===== config.mk =====
export PLATFORM = asap7
export DESIGN_NAME = operand_nibble_tx
export DESIGN_NICKNAME = d
export VERILOG_FILES = /design/src/rtl/operand_nibble_pkg.sv /design/src/rtl/gap_counter.sv /design/src/rtl/operand_nibble_tx.sv
export SDC_FILE = /design/constraint.sdc
export NUM_CORES = 1
export LEC_CHECK = 0
export BUFFER_PORTS_ARGS = -buffer_cell BUFx2_ASAP7_75t_R
export CAP_MARGIN = 40
export CORE_ASPECT_RATIO = 0.6
export CORE_MARGIN = 1.5
export CORE_UTILIZATION = 40
export CORNER = TC
export CTS_BUF_LIST = BUFx16f_ASAP7_75t_R
export DETAILED_ROUTE_END_ITERATION = 10
export GPL_ROUTABILITY_DRIVEN = 1
export SLEW_MARGIN = 20
export SYNTH_ARGS = -nofsm -noshare
export SYNTH_HDL_FRONTEND = slang
export SYNTH_SLANG_ARGS = --single-unit

===== constraint.sdc =====
# times in ps, capacitances in fF
create_clock -name clk -period 390 [get_ports clk]
set_clock_uncertainty 15 [all_clocks]
set_input_delay 78 -clock clk [delete_from_list [all_inputs] [get_ports clk]]
set_output_delay 78 -clock clk [all_outputs]
set_load 1 [all_outputs]

===== src/rtl/operand_nibble_pkg.sv =====
// ============================================================================
// Module : operand_nibble_pkg
// Brief  : Shared types, slot constants and nibble helpers for operand_nibble_tx.
//          Slot order depends on MSN_FIRST_EN (high nibble first when defined).
// Rev    : 1.0 - initial release
// ============================================================================
`default_nettype none

package operand_nibble_pkg;

    typedef enum logic [1:0] {
        ST_IDLE = 2'd0,
        ST_SEND = 2'd1,
        ST_GAP  = 2'd2,
        ST_DONE = 2'd3
    } state_t;

    localparam logic [1:0] SLOT_A_LO = 2'd0;
    localparam logic [1:0] SLOT_A_HI = 2'd1;
    localparam logic [1:0] SLOT_B_LO = 2'd2;
    localparam logic [1:0] SLOT_B_HI = 2'd3;

    localparam int unsigned NIBBLES_PER_XFER = 4;

    // Maps the transfer position (0..3) onto the destination slot.
    function automatic logic [1:0] slot_of_index(input logic [1:0] idx);
        logic [1:0] s;
        s = SLOT_A_LO;
`ifdef MSN_FIRST_EN
        case (idx)
            2'd0:    s = SLOT_A_HI;
            2'd1:    s = SLOT_A_LO;
            2'd2:    s = SLOT_B_HI;
            default: s = SLOT_B_LO;
        endcase
`else
        case (idx)
            2'd0:    s = SLOT_A_LO;
            2'd1:    s = SLOT_A_HI;
            2'd2:    s = SLOT_B_LO;
            default: s = SLOT_B_HI;
        endcase
`endif
        return s;
    endfunction

    function automatic logic [3:0] nibble_of(
        input logic [7:0] op_a,
        input logic [7:0] op_b,
        input logic [1:0] s
    );
        logic [3:0] n;
        n = 4'd0;
        case (s)
            SLOT_A_LO: n = op_a[3:0];
            SLOT_A_HI: n = op_a[7:4];
            SLOT_B_LO: n = op_b[3:0];
            default:   n = op_b[7:4];
        endcase
        return n;
    endfunction

endpackage

`default_nettype wire


===== src/rtl/gap_counter.sv =====
// ============================================================================
// Module : gap_counter
// Brief  : Loadable down-counter; expired is high on the last counted cycle.
// Rev    : 1.0 - initial release
// ============================================================================
`default_nettype none

module gap_counter #(
    parameter int WIDTH = 4
) (
    input  logic             clk,
    input  logic             rst_n,
    input  logic             load,
    input  logic [WIDTH-1:0] load_val,
    input  logic             dec,
    output logic             expired
);

    logic [WIDTH-1:0] count;

    always_ff @(posedge clk) begin
        if (!rst_n) begin
            count <= '0;
        end else if (load) begin
            count <= load_val;
        end else if (dec && (count != '0)) begin
            count <= count - 1'b1;
        end
    end

    // A value of 1 (or an unloaded 0) means this is the final idle cycle.
    assign expired = (count[WIDTH-1:1] == '0);

endmodule

`default_nettype wire


===== src/rtl/operand_nibble_tx.sv =====
// ============================================================================
// Module : operand_nibble_tx
// Brief  : Captures an 8-bit a/b operand pair and ships it as four nibbles over
//          a valid/ready link, optionally spaced by GAP_CYCLES idle cycles.
//          Optional macro MSN_FIRST_EN: send high nibble before low nibble.
// Rev    : 1.0 - initial release
// ============================================================================
`default_nettype none

module operand_nibble_tx
    import operand_nibble_pkg::*;
#(
    parameter int GAP_CYCLES = 0
) (
    input  logic       clk,
    input  logic       rst_n,
    input  logic       start,
    input  logic [7:0] a,
    input  logic [7:0] b,
    output logic [3:0] nib,
    output logic [1:0] slot,
    output logic       nib_valid,
    input  logic       nib_ready,
    output logic       busy,
    output logic       done
);

    localparam bit         USE_GAP  = (GAP_CYCLES > 0);
    localparam logic [3:0] GAP_LOAD = (GAP_CYCLES > 15) ? 4'd15 :
                                      (GAP_CYCLES < 0)  ? 4'd0  : 4'(GAP_CYCLES);

    state_t     state;
    logic [7:0] op_a;
    logic [7:0] op_b;
    logic [1:0] idx;
    logic [1:0] idx_next;
    logic       xfer;
    logic       last;
    logic       gap_load;
    logic       gap_dec;
    logic       gap_expired;

    assign idx_next = idx + 2'd1;
    assign xfer     = (state == ST_SEND) && nib_ready;
    assign last     = (idx == 2'(NIBBLES_PER_XFER - 1));
    assign gap_load = USE_GAP && xfer && !last;
    assign gap_dec  = (state == ST_GAP);

    gap_counter #(
        .WIDTH (4)
    ) u_gap_counter (
        .clk      (clk),
        .rst_n    (rst_n),
        .load     (gap_load),
        .load_val (GAP_LOAD),
        .dec      (gap_dec),
        .expired  (gap_expired)
    );

    always_ff @(posedge clk) begin
        if (!rst_n) begin
            state     <= ST_IDLE;
            op_a      <= 8'd0;
            op_b      <= 8'd0;
            idx       <= 2'd0;
            nib       <= 4'd0;
            slot      <= 2'd0;
            nib_valid <= 1'b0;
            busy      <= 1'b0;
            done      <= 1'b0;
        end else begin
            done <= 1'b0;
            case (state)
                ST_IDLE: begin
                    if (start) begin
                        // First nibble comes straight from the ports so it is
                        // valid on the cycle right after the capture edge.
                        op_a      <= a;
                        op_b      <= b;
                        idx       <= 2'd0;
                        slot      <= slot_of_index(2'd0);
                        nib       <= nibble_of(a, b, slot_of_index(2'd0));
                        nib_valid <= 1'b1;
                        busy      <= 1'b1;
                        state     <= ST_SEND;
                    end
                end

                ST_SEND: begin
                    if (nib_ready) begin
                        if (last) begin
                            nib_valid <= 1'b0;
                            done      <= 1'b1;
                            state     <= ST_DONE;
                        end else begin
                            idx <= idx_next;
                            if (USE_GAP) begin
                                nib_valid <= 1'b0;
                                state     <= ST_GAP;
                            end else begin
                                slot <= slot_of_index(idx_next);
                                nib  <= nibble_of(op_a, op_b, slot_of_index(idx_next));
                            end
                        end
                    end
                end

                ST_GAP: begin
                    if (gap_expired) begin
                        slot      <= slot_of_index(idx);
                        nib       <= nibble_of(op_a, op_b, slot_of_index(idx));
                        nib_valid <= 1'b1;
                        state     <= ST_SEND;
                    end
                end

                ST_DONE: begin
                    busy  <= 1'b0;
                    nib   <= 4'd0;
                    slot  <= 2'd0;
                    idx   <= 2'd0;
                    state <= ST_IDLE;
                end

                default: begin
                    state <= ST_IDLE;
                end
            endcase
        end
    end

endmodule

`default_nettype wire


==> flow_summary.ini, run 1 <==
[synth]
netlist_area_um2 = 24.38
syn_inst = 198
synthesis.nets = 218
synth-seq-area-share_pct = 39.47
synth-seq-cells = 33
yosys_warnings = 1
ys.flop_type = DFFHQNx1
async_flop_share_pct = 0
avgSynthCellArea_um2 = 0.1231
synth_cell_type_count = 24

[clocking]
cts-root-buf = BUFx16f
clock-sinks = 33
clk_path_buf_depth = 2
clk_latency_ps = 40
htreeDepth = 2
cts_tree = done
clkTransAtPathRegs_ps = 9
cts_setup_buffers = 0
hold_buffers = 0
cts-resized-gates = 0
cts_buffers = 5

[power]
p_leak_uw = 0.02502
vdd_ir_drop_max_mv = 4.476
pwr-share-clk_pct = 38.9
switching_power_uw = 90.97
swShare_pct = 26.64
pwr-share-comb_pct = 23.2
p_int_uw = 250.5
seqPwrFrac_pct = 37.9
powerDensity_mw_per_mm2 = 11960

[sta]
setup_viol = 0
slew_headroom_pct = 68.83
rsz0062_at_grt = false
slew_violations = 0
min_period_ps = 315.2
holdWs_ps = 45.08
finalSetupTns_ps = 0
finalCritPeriodShare_pct = 80.83
finalHoldViolations = 0
tightestPinTransition_ps = 99.73
max_clock_freq_mhz = 3172

[floorplan]
dieWidth_um = 13.08
die-area_um2 = 118.3
ios = 29
core_area_um2 = 56.95
start_util_pct = 42.81
row_count = 21
die_h_um = 9.047

[final_layout]
n_antenna_cell = 0
drive_gt1_share_pct = 38.39
utilization_pct = 50.13
layout-area-overhead-vs-synth_pct = 17.10
mostFrequentLayoutCells = DFFHQNx1, OA211x2, BUFx2
final_common_cell = DFFHQNx1
fillCellCount = 300
nNetsFinal = 243

[worst_setup_path]
crit_path_end_kind = flip-flop
critPathKind = flip-flop to flip-flop
cp-startpoint = state[0]
crit_path_start_kind = flip-flop
r2r_start = state[0]
crit_fanout = 13
cp_data_required_time_ps = 408
cp.arrival_ps = 333
reg2reg_setup_slack_ps = 75

[routing]
wl_per_cell_um = 1.756
wirelength_um = 467
ant_nets = 0
wirelength_m2_um = 211
route.m4.wl_um = 39
num_vias = 1766
drc = 0
drt-initial-drc-count = 27
firstDrtPassIters = 3
via_per_inst = 6.639
m3WireLength_um = 197

[global_route]
globalRouteTotalUtil_pct = 5.056
grt_first_pass_wirelength_um = 758
gr-total-overflow = 0
grt_pass1_vias = 1645
grt_max_degree = 35

[place]
dp_hpwl_um = 343.7
gp_routability_congestion = 0.5494
io_buffers = 28

[hold_path]
min_from = u_gap_counter.count[3]
hold_path.class = flip-flop to flip-flop

[job]
drv_cap = 0

[status]
status = finished, final reports clean
## stage by stage
stage / total power [uW] / cell area [um2] / instances / setup slack [ps]
3_5_place_dp: 210.9 / 26.78 / 258 / 79.19
3_3_place_gp: 210.5 / 26.78 / 258 / 82.81
4_1_cts: 342.8 / 28.55 / 266 / 77.08
5_1_grt: 350.6 / 28.55 / 266 / 65.61
2_1_floorplan: 199.8 / 24.38 / 198 / 121.8
6_report: 341.5 / 28.55 / 266 / 74.76
## routing by layer
metal / part of all wire [%] / global-route usage [%] / up-vias
M5: 3.9 / 1.821 / 0
M7: 0 / 0 / -
M2: 45 / 11.84 / 930
M3: 42 / 8.816 / 86
M1: - / - / 727
M6: 0 / 0 / 0
M4: 8.4 / 2.368 / 23
## kinds of logic after synthesis
group                  synth area share [%]
XOR/XNOR                              1.316
AO/OA/AOI/OAI                         29.01
AND/OR/NAND/NOR                       20.45
buffers and inverters                 9.749
flip-flops                            39.47
## flip-flops by register name, summed over array words and instances (netlist names)
signal	flops
done	1
state	2
nib	4
nib_valid	1
op_a	8
op_b	8
busy	1
slot	2
u_gap_counter.count	4
idx	2
## critical path: stages (launching register included)
cell and delay [ps]:
DFFHQNx1 91, INVx2 37, AND3x1 39, OR3x2 62
AO21x1 30, OA211x2 31
## cell type report
cell class	instances	area, um2	area share [%]
clock buffer	5	1.604	5.618
clock inverter	3	0.1604	0.5618
inverter	28	1.254	4.392
multi-input combinational	124	12.38	43.36
sequential	33	9.623	33.71
tap	42	1.225	4.290
timing repair buffer	31	2.304	8.069
## worst paths after layout
check,to,depth (start not counted)
max,nib[0],5
min,u_gap_counter.count[3],2
max reg2reg,nib[0],5
min reg2reg,u_gap_counter.count[3],2
## synthesized netlist by cell type, types with 4 or more instances
master	count	area [um2]
AND2x2	6	0.5249
OAI21x1	4	0.4666
OR3x1	4	0.3499
AND3x1	9	0.7873
BUFx2	9	0.6561
INVx1	26	1.137
OA211x2	28	3.266
AO21x1	20	1.750
NAND2x1	23	2.012
OA21x2	8	0.8165
DFFHQNx1	33	9.623
AND4x1	5	0.5103
NOR2x1	7	0.6124
## power groups by stage
stage / Clock (uW) / Sequential (uW) / Combinational, uW
detailed placement: 0 / 132 / 79.2
finish: 133 / 129 / 79.3
global route: 137 / 130 / 83.8
floorplan: 0 / 129 / 71.2
global placement: 0 / 132 / 78.9
CTS: 134 / 130 / 79.7
Note: power is estimated with default switching activity, not from simulation.
==> run 2, diff against run 1 <==
clock period = 320 ps   (was 390 ps; I/O delays follow)
==> flow_summary.ini, run 2 (synthesis results as in run 1) <==
[status]
status = finished, final reports clean

[global_route]
gr-total-overflow = 0
grt_pass1_vias = 1657
globalRouteTotalUtil_pct = 5.130
grt_max_degree = 34
grt_first_pass_wirelength_um = 765

[final_layout]
fillCellCount = 319
n_antenna_cell = 0
final_common_cell = DFFHQNx1
mostFrequentLayoutCells = DFFHQNx1, OA211x2, BUFx2
seq_area_um2 = 9.623
top_regs = op_a: 8 flops, op_b: 8 flops
drive_gt1_share_pct = 40.26
multi_input_area_um2 = 12.38
layout-area-overhead-vs-synth_pct = 19.68
nNetsFinal = 250

[sta]
max_clock_freq_mhz = 3512
finalCritPeriodShare_pct = 88.99
setup_viol = 0
slew_headroom_pct = 75.04
tightestPinTransition_ps = 79.88
setup_slack_ps = 35.24
rsz0062_at_grt = false
min_period_ps = 284.8
slew_violations = 0
finalHoldViolations = 0
finalSetupTns_ps = 0

[clocking]
clock-sinks = 33
cts-resized-gates = 0
clk_latency_ps = 40
cts_tree = done
cts_setup_buffers = 0
cts-root-buf = BUFx16f
clkTransAtPathRegs_ps = 10
clk_path_buf_depth = 2
hold_buffers = 0
htreeDepth = 2
cts_buffers = 5

[routing]
drc = 0
wirelength_m2_um = 206
wirelength_um = 473
firstDrtPassIters = 4
ant_nets = 0
wl_per_cell_um = 1.733
via_per_inst = 6.681
m3WireLength_um = 208
drt-initial-drc-count = 50
highest_layer = M5
num_vias = 1824
route.m4.wl_um = 41

[power]
vdd_ir_drop_max_mv = 6.347
swShare_pct = 26.96
pwr-share-clk_pct = 39.0
p_int_uw = 308.5
powerDensity_mw_per_mm2 = 14480
pwr-share-comb_pct = 24.1
p_leak_uw = 0.02603
seqPwrFrac_pct = 36.8
switching_power_uw = 113.9

[worst_setup_path]
slowest_stage = DFFHQNx1
crit_path_start_kind = flip-flop
cp_data_required_time_ps = 339
max_stage_delay_ps = 80
crit_fanout = 17
critPathKind = flip-flop to flip-flop
crit_chain = BUFx3, AND2x2, NAND2x1, BUFx3, NAND2x1, OA211x2
crit_path_end_kind = flip-flop
cp.arrival_ps = 303

[hold_path]
hold_path.class = input port to flip-flop

[floorplan]
die_h_um = 9.047
dieWidth_um = 13.08
start_util_pct = 42.81
ios = 29
core_area_um2 = 56.95
row_count = 21
die-area_um2 = 118.3

[place]
dp_hpwl_um = 348.8
place_worst_setup_slack_ps = 34.05
gp_routability_congestion = 0.5239
io_buffers = 28

[job]
drv_cap = 0
==> run 2: changes by cell type in the layout (fill, tap and decap cells not counted), sizes merged <==
cell  previous run  this run
BUF             36        43
==> run 2: final timing paths <==
path,slack [ps],end,cells past startpoint,from
worst max-delay path,35,op_b[4],6,state[0]
worst min-delay path,31,done,2,nib_ready
worst max register to register,35,op_b[4],6,state[0]
worst min register to register,45,u_gap_counter.count[3],2,u_gap_counter.count[3]
==> run 2: worst max-delay path, delay by kind of cell (launching register included) <==
| kind | cells | cell delay [ps] |
|---|---|---|
| buf+inv | 2 | 73 |
| flops | 1 | 80 |
| compound gates | 1 | 36 |
| simple gates | 3 | 71 |
==> run 2: power groups by stage <==
stage          Clock (uW)  Combinational [uW]  Sequential, uW
6_report              165                 102             156
5_1_grt               172                 107             156
4_1_cts               166                 102             156
3_5_place_dp            0                 102             158
3_3_place_gp            0                 101             158
2_1_floorplan           0                86.8             157
==> run 2: final cells by class <==
cell class	count	area share (%)
multi-input cells	124	42.43
clock inverters	3	0.5997
flip-flops and latches	33	32.98
clock buffers	5	5.497
repair buffers	38	9.995
well taps	42	4.198
inverters	28	4.298
==> run 2: per-stage QoR <==
step / cells / hold WS [ps] / area (um2) / total power (uW) / utilization, %
6_report: 273 / 31.26 / 29.17 / 422.4 / 51.23
5_1_grt: 273 / 29.93 / 29.17 / 435.9 / 51.23
4_1_cts: 273 / 30.77 / 29.17 / 424.7 / 51.23
3_5_place_dp: 265 / 45.25 / 27.40 / 260.1 / 48.11
3_3_place_gp: 265 / 44.96 / 27.40 / 259.5 / 48.11
2_1_floorplan: 198 / 42.63 / 24.38 / 243.5 / -
==> run 2: per-layer routing <==
metal / up-vias / GRT usage [%]
M4: 22 / 2.265
M7: - / 0
M5: 0 / 1.748
M2: 967 / 12.19
M1: 741 / -
M6: 0 / 0
M3: 94 / 8.978
